--- config.mk ---
export PLATFORM = asap7
export DESIGN_NAME = fetch_stage_ctrl_flat
export DESIGN_NICKNAME = d
export VERILOG_FILES = /design/src/rtl/fetch_stage_ctrl_if.sv /design/src/rtl/fetch_stage_ctrl.sv /design/src/flat_wrapper.sv
export SDC_FILE = /design/constraint.sdc
export NUM_CORES = 1
export LEC_CHECK = 0
export BUFFER_PORTS_ARGS = -buffer_cell BUFx3_ASAP7_75t_R
export CAP_MARGIN = 40
export CORE_UTILIZATION = 41
export CORNER = TC
export CTS_CLUSTER_DIAMETER = 50
export DETAILED_ROUTE_END_ITERATION = 12
export PLACE_DENSITY = 0.65
export SYNTH_ARGS = -nofsm -noshare
export SYNTH_HDL_FRONTEND = slang
export SYNTH_SLANG_ARGS = --single-unit
--- constraint.sdc ---
# times in ps, capacitances in fF
create_clock -name clk -period 348 [get_ports clk]
set_input_delay 52.2 -clock clk [delete_from_list [all_inputs] [get_ports clk]]
set_output_delay 52.2 -clock clk [all_outputs]
set_load 1 [all_outputs]
--- src/rtl/fetch_stage_ctrl_if.sv ---
// rtl/fetch_stage_ctrl_if.sv - instruction memory request/ready interface for the fetch stage
interface fetch_stage_ctrl_if;
    logic        imem_req;
    logic [31:0] imem_addr;
    logic [31:0] imem_rdata;
    logic        imem_ready;

    modport master (
        output imem_req,
        output imem_addr,
        input  imem_rdata,
        input  imem_ready
    );

    modport slave (
        input  imem_req,
        input  imem_addr,
        output imem_rdata,
        output imem_ready
    );
endinterface

--- src/rtl/fetch_stage_ctrl.sv ---
// rtl/fetch_stage_ctrl.sv - IF stage + IF/ID register with hold buffer and branch redirect
// Optional feature: BRANCH_DELAY_SLOT_EN keeps the F instruction at a redirect (delay slot).
module fetch_stage_ctrl #(
    parameter logic [31:0] RESET_PC  = 32'h0000_0000,
    parameter logic [31:0] NOP_INSTR = 32'h0000_0000
) (
    input  logic                       clk,
    input  logic                       rst_n,
    input  logic                       StallF,
    input  logic                       StallD,
    input  logic                       PCSrcD,
    input  logic [31:0]                PCBranchD,
    fetch_stage_ctrl_if.master         imem,
    output logic [31:0]                InstrD,
    output logic [31:0]                PCPlus4D,
    output logic                       ValidD,
    output logic                       FetchStallReq
);
    typedef enum logic [1:0] {BOOT, FETCH, HOLD} state_t;

    state_t      state, state_nx;
    logic [31:0] pcf, pcf_nx;
    logic        redir_pend, redir_pend_nx;
    logic [31:0] redir_tgt, redir_tgt_nx;
    logic [31:0] hold_instr, hold_pc4;
    logic        hold_load;

    logic        done, avail, redir_now, redir_any, consume, squash;
    logic [31:0] tgt, pc_plus4, f_instr, f_pc4;

    always_comb begin
        done      = (state == FETCH) && imem.imem_ready;
        avail     = done || (state == HOLD);
        redir_now = PCSrcD && !StallD;
        redir_any = redir_now || redir_pend;
        tgt       = redir_now ? PCBranchD : redir_tgt;
        pc_plus4  = pcf + 32'd4;
        f_instr   = (state == HOLD) ? hold_instr : imem.imem_rdata;
        f_pc4     = (state == HOLD) ? hold_pc4 : pc_plus4;
        // A redirect forces consumption even if StallF is (illegally) high without StallD.
        consume   = avail && (!StallF || redir_now);
`ifdef BRANCH_DELAY_SLOT_EN
        squash    = 1'b0;
`else
        squash    = redir_any;
`endif

        state_nx      = state;
        pcf_nx        = pcf;
        redir_pend_nx = redir_pend;
        redir_tgt_nx  = redir_tgt;
        hold_load     = 1'b0;

        case (state)
            BOOT: state_nx = FETCH;
            FETCH: begin
                if (consume) begin
                    pcf_nx        = redir_any ? tgt : pc_plus4;
                    redir_pend_nx = 1'b0;
                end else if (done) begin
                    state_nx  = HOLD;
                    hold_load = 1'b1;
                end else if (redir_now) begin
                    redir_pend_nx = 1'b1;
                    redir_tgt_nx  = PCBranchD;
                end
            end
            HOLD: begin
                if (consume) begin
                    state_nx      = FETCH;
                    pcf_nx        = redir_any ? tgt : pc_plus4;
                    redir_pend_nx = 1'b0;
                end
            end
            default: state_nx = BOOT;
        endcase

        imem.imem_req  = (state == FETCH);
        imem.imem_addr = pcf;
        FetchStallReq  = (state == FETCH) && !imem.imem_ready;
    end

    always_ff @(posedge clk) begin
        if (!rst_n) begin
            state      <= BOOT;
            pcf        <= RESET_PC;
            redir_pend <= 1'b0;
            redir_tgt  <= 32'h0;
            hold_instr <= 32'h0;
            hold_pc4   <= 32'h0;
            InstrD     <= NOP_INSTR;
            PCPlus4D   <= 32'h0;
            ValidD     <= 1'b0;
        end else begin
            state      <= state_nx;
            pcf        <= pcf_nx;
            redir_pend <= redir_pend_nx;
            redir_tgt  <= redir_tgt_nx;
            if (hold_load) begin
                hold_instr <= imem.imem_rdata;
                hold_pc4   <= pc_plus4;
            end
            if (!StallD) begin
                if (consume && !squash) begin
                    InstrD   <= f_instr;
                    PCPlus4D <= f_pc4;
                    ValidD   <= 1'b1;
                end else begin
                    InstrD <= NOP_INSTR;
                    ValidD <= 1'b0;
                end
            end
        end
    end
endmodule

--- src/flat_wrapper.sv ---
// flat-port wrapper written by rule: the top's interface ports become plain ports
module fetch_stage_ctrl_flat 
#(
    parameter logic [31:0] RESET_PC  = 32'h0000_0000,
    parameter logic [31:0] NOP_INSTR = 32'h0000_0000
)
  (clk, rst_n, StallF, StallD, PCSrcD, PCBranchD, InstrD, PCPlus4D, ValidD, FetchStallReq, imem_imem_req, imem_imem_addr, imem_imem_rdata, imem_imem_ready);
  fetch_stage_ctrl_if imem_i ();
  input  logic clk;
  input  logic rst_n;
  input  logic StallF;
  input  logic StallD;
  input  logic PCSrcD;
  input  logic [31:0] PCBranchD;
  output logic [31:0] InstrD;
  output logic [31:0] PCPlus4D;
  output logic ValidD;
  output logic FetchStallReq;
  output wire logic [$bits(imem_i.imem_req)-1:0] imem_imem_req;
  output wire logic [$bits(imem_i.imem_addr)-1:0] imem_imem_addr;
  input wire logic [$bits(imem_i.imem_rdata)-1:0] imem_imem_rdata;
  input wire logic [$bits(imem_i.imem_ready)-1:0] imem_imem_ready;
  assign imem_imem_req = imem_i.imem_req;
  assign imem_imem_addr = imem_i.imem_addr;
  assign imem_i.imem_rdata = imem_imem_rdata;
  assign imem_i.imem_ready = imem_imem_ready;
  fetch_stage_ctrl #(.RESET_PC(RESET_PC), .NOP_INSTR(NOP_INSTR)) u_core (.clk(clk), .rst_n(rst_n), .StallF(StallF), .StallD(StallD), .PCSrcD(PCSrcD), .PCBranchD(PCBranchD), .imem(imem_i), .InstrD(InstrD), .PCPlus4D(PCPlus4D), .ValidD(ValidD), .FetchStallReq(FetchStallReq));
endmodule
=== Word-level counts from Yosys, hierarchy flattened ===
Index checks and enable logic that the tools add are counted.

* Flip-flop bits (word level): 196
* Bits of input ports: 70
* Output and inout bits: 99

* Add/subtract/negate cells: 1
* Eq/ne operators: 7
* Multiplexer cells: 18
* Bitwise logic cells: 3
* Reductions and logical operators: 20

{| class="wikitable"
|+ Operators by type and width
! cell !! number
|-
| $mux 32 || 5
|-
| $add 32x3->32 const B || 1
|-
| $mux 1 || 8
|-
| $mux 2 || 3
|-
| $pmux 2 s3 || 1
|-
| $reduce_and 3->1 || 2
|-
| $logic_and 1x1->1 || 5
|-
| $logic_not 1->1 || 4
|-
| $ne 2x1->1 const B || 2
|-
| $reduce_and 2->1 || 2
|-
| $reduce_and 4->1 || 1
|-
| $logic_or 1x1->1 || 3
|-
| $ne 3x1->1 const B || 1
|-
| $ne 3x3->1 const B || 1
|-
| $not 1->1 || 3
|-
| $eq 2x1->1 const B || 1
|-
| $eq 2x2->1 const B || 1
|-
| $logic_not 2->1 || 1
|-
| $ne 2x2->1 const B || 1
|-
| $pmux 1 s2 || 1
|-
| $reduce_bool 2->1 || 1
|-
| $reduce_or 2->1 || 1
|}

=== Depth between registers and ports, before layout ===
Gate-level depths: netlist (run 1).

* Depth in word-level cells: 6
* Mapped depth: 9
* Gate-level depth less buffers: 5

=== Worst setup path after synthesis (run 1) ===
Ideal clock, no wire load.

* Path kind: reg-to-reg
* From: register u_core.pcf[3] (netlist: u_core.imem.imem_addr[3])
* To: register u_core.PCPlus4D[28]
* Library setup time: 21.5 ps
* Data arrival time: 299.0 ps
* Required time: 326.5 ps
* Slack: 27.5 ps
* Stages on the path, launching flop included: 9
* Path buffers: 3
* Period minus slack after synthesis: 320.5 ps
* Cells stage by stage: DFFHQNx1 > BUFx6f > OR5x1 > BUFx6f > OR3x1 > BUFx6f > OR4x2 > AO221x1 > AOI221x1

* Longest elaborated chain between the ends: 2

{| class="wikitable"
|+ Ends and longest elaborated chain
! item !! line !! text
|-
| start: declaration || fetch_stage_ctrl.sv:22 || <nowiki>logic [31:0] pcf, pcf_nx;</nowiki>
|-
| start signal: assignment || fetch_stage_ctrl.sv:96 || <nowiki>pcf <= pcf_nx;</nowiki>
|-
| $add 32x3->32 || fetch_stage_ctrl.sv:37 || <nowiki>pc_plus4 = pcf + 32'd4;</nowiki>
|-
| $mux 32 || fetch_stage_ctrl.sv:39 || <nowiki>f_pc4 = (state == HOLD) ? hold_pc4 : pc_plus4;</nowiki>
|-
| end signal: assignment || fetch_stage_ctrl.sv:106 || <nowiki>PCPlus4D <= f_pc4;</nowiki>
|-
| end: declaration || fetch_stage_ctrl.sv:15 || <nowiki>output logic [31:0] PCPlus4D,</nowiki>
|}

Every way passes these cells.
A chain may end at the register's enable or synchronous reset.

=== Worst setup path after layout (run 1) ===
* From: register u_core.state[1]
* To: output FetchStallReq

* Longest elaborated chain between the ends: 2

{| class="wikitable"
|+ Ends and longest elaborated chain
! item !! line !! text
|-
| start: declaration || fetch_stage_ctrl.sv:21 || <nowiki>state_t state, state_nx;</nowiki>
|-
| start signal: assignment || fetch_stage_ctrl.sv:95 || <nowiki>state <= state_nx;</nowiki>
|-
| $eq 2x1->1 || fetch_stage_ctrl.sv:80 || <nowiki>FetchStallReq = (state == FETCH) && !imem.imem_ready;</nowiki>
|-
| $logic_and 1x1->1 || fetch_stage_ctrl.sv:80 ||
|-
| end: declaration || flat_wrapper.sv:18 || <nowiki>output logic FetchStallReq;</nowiki>
|}

Every way passes these cells.

==> impl_metrics.yaml, run 1 <==
power_and_ir_drop:
  power_frac_seq_pct: 46.3
  vdd_drop_max_mv: 3.520
  power_leakage_nw: 175.3
  comb_power_share_pct: 14.9
  p_sw_share_pct: 24.81
  clkPwrFrac_pct: 38.8
  p_int_mw: 1.171
  power_mw: 1.557
  switchingPower_mw: 0.3863
  powerDensity_nw_per_um2: 8996
synthesis:
  synth_top_flop_cell: "DFFHQNx1"
  avgSynthCellArea_um2: 0.1263
  syn_nets: 1234
  synth_cells: 1164
  ys_seq_elements: 196
  seq_area_frac_synth_pct: 38.89
  async_flop_share_pct: 0
  netlist_area_um2: 147.0
  synth_top_area_share_pct: 38.89
  yosysUniqueCellTypes: 34
  yosys.area.top_type: "DFFHQNx1"
  synth.area.top_cells: "DFFHQNx1, OA211x2, NAND2x1"
  yosys-top-cells-count: "DFFHQNx1, INVx1, NAND2x1"
  synth_most_common_cell: "DFFHQNx1"
  yosysWarnings: 1
layout:
  synthToLayoutAreaGrowth_pct: 17.77
  post-route-cell-area_um2: 173.1
  layout.nets: 1414
  nFillCells: 1751
  num_antenna_cells: 0
  drive_above_1_share_pct: 43.70
global_routing:
  grt_start_max_net_pins: 69
  grt_pass1_wl_mm: 5.393
  grt_use_total_pct: 9.657
  grt_overflow_total: 0
  grt_pass1_vias: 9958
timing:
  rsz0062_at_grt: "no"
  worst_pin_slew_ps: 123.8
  slew_headroom_pct: 61.31
  setup-tns-final_ps: 0
  min_period_ps: 336.7
  final_hold_viol_count: 0
  fmax_mhz: 2970
  setup_viol: 0
  whs_ps: 7.188
  period_share_pct: 96.75
  slew_viol_final: 0
  clock_skew_ps: 6.043
  setup_slack_ps: 11.31
detailed_routing:
  routed_via_density: 7.652
  ant_nets: 0
  drtPass1Iterations: 4
  finalWirelength_mm: 3.551
  vias: 11440
  drtIter0Drc: 270
  avgRoutedWirePerCell_um: 2.375
  remaining_drc_errors: 0
clock_network:
  cts_tree: "done"
  cts_buffer_depth: 2
  cts_sinks: 196
  clk_pin_slew_worst_paths_ps: 18
  numCtsBuffers: 17
  clk_latency_ps: 88
  h-tree-depth: 4
  cts_root_buffer: "BUFx4"
worst_setup_path:
  critical_path_arrival_ps: 284
  critPathMaxFanout: 20
  critical_path_class: "register to output port"
  startpoint_type: "register"
  slowest_stage: "DFFHQNx1"
  cp_common_cell: "INVx2"
  cpPeakStageDelay_ps: 59
  required_ps: 296
  crit_path_cell_trace: "INVx2 -> BUFx10 -> OR3x1 -> BUFx6f -> INVx2 -> BUFx3"
  critical_path.endpoint_type: "output port"
floorplanning:
  core_area_um2: 352.1
  die_y_um: 20.93
  fp.dieArea_um2: 438.1
  ios: 169
  std_cell_rows: 69
  start_util_pct: 41.74
  die_w_um: 20.93
worst_hold_path:
  hold_path_class: "primary input to register"
place:
  place_area_um2: 162.4
  gp_congestion: 0.5760
  dp_hpwl_mm: 2.423
  port_buffers: 168
  place_ws_ps: 25.33
run:
  drv_cap: 0
outcome:
  status: "finished clean"
==> area by class of cell <==
cell class | instances | area, um2 | share of cell area (%)
Multi-Input combinational cell | 729 | 75.80 | 43.80
Sequential cell | 196 | 57.15 | 33.02
Clock inverter | 6 | 0.7290 | 0.4212
Inverter | 130 | 5.715 | 3.302
Timing Repair Buffer | 270 | 24.01 | 13.87
Clock buffer | 26 | 5.642 | 3.260
Tap cell | 138 | 4.024 | 2.325
==> cells by family (layout without fill, tap and decap cells) <==
| group | after synthesis | in the layout | share of synthesized area, % |
|---|---|---|---|
| flops | 196 | 196 | 38.89 |
| simple gates | 329 | 329 | 20.26 |
| xor+xnor | 13 | 13 | 1.419 |
| buf+inv | 239 | 432 | 9.534 |
| compound gates | 387 | 387 | 29.90 |
==> stage by stage <==
step | util (%) | std cells
3_5_place_dp | 46.12 | 1408
5_1_grt | 49.16 | 1495
3_3_place_gp | 46.12 | 1408
6_report | 49.16 | 1495
2_1_floorplan | - | 1164
4_1_cts | 49.13 | 1494
==> state kept, by name, indices dropped and copies added (netlist names) <==
signal                 cells
u_core.ValidD              1
u_core.state               2
u_core.PCPlus4D           32
u_core.InstrD             32
u_core.imem.imem_addr     32
u_core.hold_instr         32
u_core.hold_pc4           32
u_core.redir_pend          1
u_core.redir_tgt          32
==> placed cells by master, fill, tap and decap left out, types with 2 or more instances in the layout <==
| cell | instances |
|---|---|
| BUFx3 | 203 |
| DFFHQNx1 | 196 |
| NAND2x1 | 130 |
| INVx1 | 128 |
| OA211x2 | 121 |
| OA21x2 | 81 |
| AO21x1 | 78 |
| BUFx2 | 52 |
| AND2x2 | 49 |
| OR3x1 | 43 |
| AO32x1 | 43 |
| AND3x1 | 34 |
| NOR2x1 | 30 |
| OAI21x1 | 29 |
| BUFx10 | 23 |
| OR4x1 | 13 |
| BUFx6f | 13 |
| OR2x2 | 12 |
| XNOR2x2 | 12 |
| AOI211x1 | 10 |
| AO221x1 | 8 |
| OA31x2 | 7 |
| NOR3x1 | 6 |
| OR5x1 | 5 |
| AOI221x1 | 4 |
| INVx3 | 4 |
| AO31x2 | 3 |
| BUFx24 | 3 |
| INVx2 | 2 |
| AOI21x1 | 2 |
| OR4x2 | 2 |
| AND4x1 | 2 |
| BUFx4 | 2 |
==> worst paths after layout <==
kind                          endpoint  depth (start not counted)                     start  slack (ps)
min                u_core.redir_tgt[2]                          3              PCBranchD[2]           7
min reg2reg         u_core.PCPlus4D[0]                          1        u_core.PCPlus4D[0]          58
max                      FetchStallReq                          6           u_core.state[1]          11
max reg2reg  u_core.imem.imem_addr[16]                          6  u_core.imem.imem_addr[6]          20
==> repair_timing <==
action | CTS | global route
hold buffers | 49 | 0
setup buffers | 3 | 1
gates cloned | 2 | 0
pin swaps | 1 | 1
endpoints found under the hold margin | 49 | 0
gates resized for setup | 9 | 0
setup endpoints to repair | 1 | 1
==> worst max-delay path: cells and delay by family (launching register included) <==
family	cells	cell delay, ps
simple gates	1	42
buf+inv	5	93
flops	1	59
==> power by group through the flow <==
stage                     Combinational, mW  Sequential [mW]  Clock (mW)
after floorplan                       0.160            0.744           0
after global placement                0.218            0.746           0
after detailed placement              0.219            0.746           0
after CTS                             0.232            0.722       0.610
after global routing                  0.243            0.722       0.629
final                                 0.232            0.722       0.604
==> per-layer routing <==
layer	share of wire, %	track usage [%]	wire (um)	up-vias
M7	0	0	0	-
M6	0	0	0	0
M5	1.9	1.816	69	0
M4	11	3.414	374	79
M3	45	18.03	1608	675
M2	42	23.99	1498	6284
M1	-	-	-	4401
Power figures use the tool's default switching activity.
==> inputs of run 2 (changes only) <==
- PLACE_DENSITY: 0.65 -> 0.68
==> run 2 against run 1 <==
The flow now finishes with violations (setup timing); sequential cell count is the same; largest power group unchanged; worst hold slack gained 1.2 ps; critical path type is now register to register; die area is the same; global-route usage shrank 0.16 points; fmax shrank 3.3%; final cell count shrank 0.40%.
==> impl_metrics.yaml, run 2 (synthesis gave the netlist of run 1 again) <==
worst_setup_path:
  critPathMaxFanout: 60
  reg2reg_from: "u_core.state[1]"
  r2r-end: "u_core.hold_instr[5]"
  ff2ff_setup_slack_ps: -0.3
  startpoint_type: "register"
  r2r_cells: 6
  required_ps: 419
  slowest_stage: "DFFHQNx1"
  crit_path_cell_trace: "INVx2 -> OR3x1 -> OR2x2 -> BUFx10 -> NAND2x1 -> OA211x2"
  critical_path_class: "register to register"
  critical_path.endpoint_type: "register"
  crit_buf_inv: 2
  critical_path_arrival_ps: 420
  cpPeakStageDelay_ps: 60
  worst_path_dominant_cell_family: "simple AND/OR/NAND/NOR gates"
timing:
  clock_skew_ps: 6.712
  worst_pin_slew_ps: 189.2
  setup_viol: 1
  min_period_ps: 348.3
  rsz0062_at_grt: "no"
  slew_viol_final: 0
  fmax_mhz: 2871
  slew_headroom_pct: 40.88
  whs_ps: 8.395
  final_hold_viol_count: 0
  period_share_pct: 100.1
  setup_slack_ps: -0.2849
global_routing:
  busiest_layer: "M2"
  grtUsagem2_pct: 23.93
  grtUsagem3_pct: 17.19
  grt_use_total_pct: 9.493
  grt_pass1_vias: 9936
  m4_usage_pct: 3.548
  grt_pass1_wl_mm: 5.338
  grt_overflow_total: 0
  grt_start_max_net_pins: 74
power_and_ir_drop:
  switchingPower_mw: 0.3845
  power_frac_seq_pct: 45.7
  powerDensity_nw_per_um2: 9166
  comb_power_share_pct: 14.5
  vdd_drop_max_mv: 3.484
  clkPwrFrac_pct: 39.8
  p_sw_share_pct: 24.34
  p_int_mw: 1.195
  power_leakage_nw: 174.2
detailed_routing:
  vias: 11230
  drtIter0Drc: 270
  avgRoutedWirePerCell_um: 2.344
  remaining_drc_errors: 0
  routed_via_density: 7.541
  drtPass1Iterations: 4
  m2Wirelength_mm: 1.475
  ant_nets: 0
  finalWirelength_mm: 3.490
  wl_m3_mm: 1.547
  wl_m4_um: 391
clock_network:
  cts_buffer_depth: 2
  cts_root_buffer: "BUFx4"
  cts_setup_buffers: 0
  clk_latency_ps: 87
  numCtsBuffers: 17
  h-tree-depth: 4
  cts_sinks: 196
  clk_pin_slew_worst_paths_ps: 20
  cts_tree: "done"
place:
  port_buffers: 168
  place_ws_ps: 27.54
  dp_hpwl_mm: 2.473
  gp_congestion: 0.6142
floorplanning:
  die_y_um: 20.93
  fp.dieArea_um2: 438.1
  die_w_um: 20.93
  std_cell_rows: 69
  start_util_pct: 41.74
  ios: 169
  core_area_um2: 352.1
outcome:
  status: "complete, but fails checks"
  violations: "setup timing"
layout:
  final_util_pct: 48.95
  final_common_cell: "BUFx3"
  synthToLayoutAreaGrowth_pct: 17.28
  layout.nets: 1409
  nFillCells: 1778
  num_antenna_cells: 0
  layout_common_cells: "BUFx3, DFFHQNx1, NAND2x1, INVx1, OA211x2"
  drive_above_1_share_pct: 43.45
worst_hold_path:
  hold_path_class: "primary input to register"
  min_path_cells: 3
  hold_start: "PCBranchD[4]"
  hold_path_end: "u_core.redir_tgt[4]"
run:
  drv_cap: 0
## run 2: cell count changes in the layout (fill, tap and decap cells not counted), sizes merged
cell	before	now
CKINVDC	1	0
BUF	296	291
## run 2: worst min-delay path, stage by stage
cell	delay [ps]
BUFx3	15
AND2x2	19
OA21x2	23
## run 2: per-stage QoR
stage	total power [mW]	TNS (ps)	std cells	cell area [um2]
after floorplan	0.9049	0	1164	147.0
after global placement	0.9640	0	1409	162.2
after detailed placement	0.9647	0	1409	162.2
after CTS	1.587	0	1489	172.3
after global routing	1.617	0	1489	172.4
final	1.580	-0.2849	1489	172.4
## run 2: area by class of cell
cell class | count | area, um2 | area share, %
multi-input combinational | 729 | 75.80 | 43.98
sequential | 196 | 57.15 | 33.16
timing repair buffer | 265 | 23.17 | 13.44
clock buffer | 26 | 6.022 | 3.493
inverter | 130 | 5.715 | 3.316
tap | 138 | 4.024 | 2.335
clock inverter | 5 | 0.4811 | 0.2791
## run 2: worst max-delay path by stage
stage	startpoint	cells after the start	slack [ps]	to
final	u_core.state[1]	6	-0.3	u_core.hold_instr[5]
after global placement	u_core.state[1]	6	30	u_core.PCPlus4D[25]
after detailed placement	PCSrcD	8	28	u_core.hold_pc4[16]
after global routing	u_core.state[1]	5	0.8	FetchStallReq
after floorplan	u_core.imem.imem_addr[3]	8	28	u_core.PCPlus4D[28]
after CTS	u_core.state[1]	5	0.2	FetchStallReq
## run 2: power groups by stage
| stage | sequential (mW) | clock, mW | combinational [mW] |
|---|---|---|---|
| after floorplan | 0.744 | 0 | 0.160 |
| after global placement | 0.746 | 0 | 0.218 |
| after detailed placement | 0.746 | 0 | 0.218 |
| after CTS | 0.722 | 0.635 | 0.229 |
| after global routing | 0.722 | 0.655 | 0.240 |
| final | 0.722 | 0.628 | 0.230 |
## run 2: per-layer routing
metal	share of wire [%]	vias to the layer above
M7	0	-
M6	0	0
M5	2.1	0
M4	11	90
M3	44	696
M2	42	6052
M1	-	4390
## run 2: what timing repair did
action                                 CTS  global route
resized for setup                        2             3
endpoints found under the hold margin   49             0
setup endpoints to repair                1             2
hold buffers                            49             0
==> inputs of run 3 (changes only) <==
- ABC_AREA: default -> 1
- REMOVE_ABC_BUFFERS: default -> 1
- SKIP_LAST_GASP: default -> 1
==> run 3 against run 2 <==
The flow still finishes with violations (setup timing); first-iteration DRC count shrank 50%; count of clock-buffer cells in the layout is 5 lower; via count increased by 2.6%; worst setup slack got worse by 12 ps; area after synthesis rose by 8.5%; synthesized cell count up 13%; sequential share of layout area down 3.0 points; worst hold slack got worse by 3.5 ps.
==> impl_metrics.yaml, run 3 <==
detailed_routing:
  drtPass1Iterations: 4
  ant_nets: 0
  finalWirelength_mm: 3.507
  vias: 11520
  routed_via_density: 6.743
  m2Wirelength_mm: 1.527
  drtIter0Drc: 136
  wl_m3_mm: 1.648
  wl_m4_um: 247
  remaining_drc_errors: 0
  avgRoutedWirePerCell_um: 2.053
layout:
  layout.nets: 1621
  drive_above_1_share_pct: 28.71
  final_common_cell: "AOI21x1"
  synthToLayoutAreaGrowth_pct: 19.03
  post-route-cell-area_um2: 189.8
  layout_common_cells: "AOI21x1, INVx1, DFFHQNx1, BUFx3, NAND2x1"
  num_antenna_cells: 0
worst_setup_path:
  critical_path_class: "register to register"
  ff2ff_setup_slack_ps: -13
  reg2reg_from: "u_core.state[0]"
  r2r-end: "u_core.InstrD[2]"
  critical_path_arrival_ps: 438
  endpoint: "u_core.InstrD[2]"
  required_ps: 426
  crit_start: "u_core.state[0]"
  critPathMaxFanout: 78
  critical_path.endpoint_type: "register"
  startpoint_type: "register"
  r2r_cells: 7
power_and_ir_drop:
  p_int_mw: 1.112
  switchingPower_mw: 0.4203
  powerDensity_nw_per_um2: 8076
  p_sw_share_pct: 27.42
  comb_power_share_pct: 15.0
  clkPwrFrac_pct: 37.9
  vdd_drop_max_mv: 3.127
  power_frac_seq_pct: 47.1
  power_leakage_nw: 181.5
  power_mw: 1.533
floorplanning:
  die_y_um: 21.72
  std_cell_rows: 72
  start_util_pct: 41.73
  die_w_um: 21.72
  core_area_um2: 382.1
  fp.dieArea_um2: 471.8
  ios: 169
synthesis:
  synth_most_common_cell: "AOI21x1"
  avgSynthCellArea_um2: 0.1208
  synth.area.top_cells: "DFFHQNx1, AOI21x1, NAND2x1"
  synth_cells: 1320
  yosysWarnings: 1
  synth_top_area_share_pct: 35.84
  yosysUniqueCellTypes: 27
  yosys-top-cells-count: "AOI21x1, INVx1, DFFHQNx1"
  netlist_area_um2: 159.4
  async_flop_share_pct: 0
  ys_seq_elements: 196
  seq_area_frac_synth_pct: 35.84
  synth_top_flop_cell: "DFFHQNx1"
  yosys.area.top_type: "DFFHQNx1"
timing:
  setup-tns-final_ps: -170.1
  setup_viol: 19
  fmax_mhz: 2773
  slew_headroom_pct: 6.065
  clock_skew_ps: 7.229
  final_hold_viol_count: 0
  slew_viol_final: 0
  period_share_pct: 103.6
  min_period_ps: 360.7
  setup_slack_ps: -12.67
  rsz0062_at_grt: "no"
  whs_ps: 4.935
  worst_pin_slew_ps: 300.6
place:
  dp_hpwl_mm: 2.596
  place_area_um2: 176.0
  port_buffers: 168
  place_ws_ps: 31.79
  gp_congestion: 0.5473
global_routing:
  grt_overflow_total: 0
  grt_start_max_net_pins: 79
  grt_pass1_wl_mm: 5.546
  grt_pass1_vias: 10540
  grt_use_total_pct: 9.045
clock_network:
  clk_latency_ps: 89
  h-tree-depth: 4
  cts_sinks: 196
  cts_root_buffer: "BUFx4"
  numCtsBuffers: 17
  cts_tree: "done"
  clk_pin_slew_worst_paths_ps: 20
  cts_buffer_depth: 2
outcome:
  status: "complete, but fails checks"
  violations: "setup timing"
worst_hold_path:
  hold_path_class: "primary input to register"
run:
  drv_cap: 0
-- run 3: changes by cell type in the layout (fill, tap and decap cells not counted), sizes merged, moves of 31 or more --
cell	change
AOI21	+202
AO32	-43
AO21	+49
INV	+72
AND2	-40
NOR2	+84
OA211	-117
NAND2	+31
-- run 3: repair_timing --
item | CTS | global route
setup endpoints to repair | 1 | 1
gates resized for setup | 1 | 0
hold endpoints to repair | 57 | 27
pin swaps | 0 | 0
gates cloned | 1 | 0
setup buffers | 0 | 1
hold buffers | 64 | 27
-- run 3: critical path: stages (launching register included) --
cell and delay [ps]:
DFFHQNx1 63, BUFx3 29, NAND2x1 32, BUFx6f 40, NOR2x1 34, AO21x1 31
NAND2x1 16, AOI21x1 11
-- run 3: logic make-up after synthesis --
kind of cell | synth area share [%]
DFF | 35.84
buffers and inverters | 9.894
AOI/OAI and AO/OA | 33.60
and+or+nand+nor | 19.75
xor gates and xnor gates | 0.9053
-- run 3: final cells by class --
type,instances,area (um2)
inverter,201,8.894
timing repair buffer,300,26.10
clock buffer,21,4.651
tap,144,4.199
sequential,196,57.15
fill,1995,192.3
clock inverter,11,2.260
multi-input combinational,835,86.53
-- run 3: stage by stage --
stage	util [%]	instances
6_report	49.67	1708
3_3_place_gp	46.07	1583
3_5_place_dp	46.07	1583
4_1_cts	49.13	1680
5_1_grt	49.67	1708
2_1_floorplan	-	1232
-- run 3: power by group through the flow --
stage | clock, mW | combinational (mW) | sequential [mW]
finish | 0.581 | 0.229 | 0.722
global route | 0.608 | 0.241 | 0.722
CTS | 0.589 | 0.225 | 0.723
detailed placement | 0 | 0.211 | 0.748
global placement | 0 | 0.210 | 0.748
floorplan | 0 | 0.156 | 0.746
-- run 3: how the worst min path moves through the flow --
stage / from / to / slack, ps / cells after the start
detailed placement: u_core.hold_pc4[6] / u_core.hold_pc4[6] / 53 / 1
floorplan: u_core.hold_pc4[6] / u_core.hold_pc4[6] / 51 / 1
finish: PCBranchD[6] / u_core.redir_tgt[6] / 5 / 4
CTS: imem_imem_rdata[16] / u_core.hold_instr[16] / 0.2 / 3
global route: PCBranchD[6] / u_core.redir_tgt[6] / 0.3 / 4
global placement: u_core.hold_pc4[6] / u_core.hold_pc4[6] / 52 / 1
-- run 3: per-layer routing --
layer	track usage, %	up-vias	part of all wire, %
M1	-	4718	-
M2	22.51	6200	44
M3	17.27	503	47
M4	2.208	96	7.0
M5	2.107	0	2.3
M6	0	0	0
M7	0	-	0
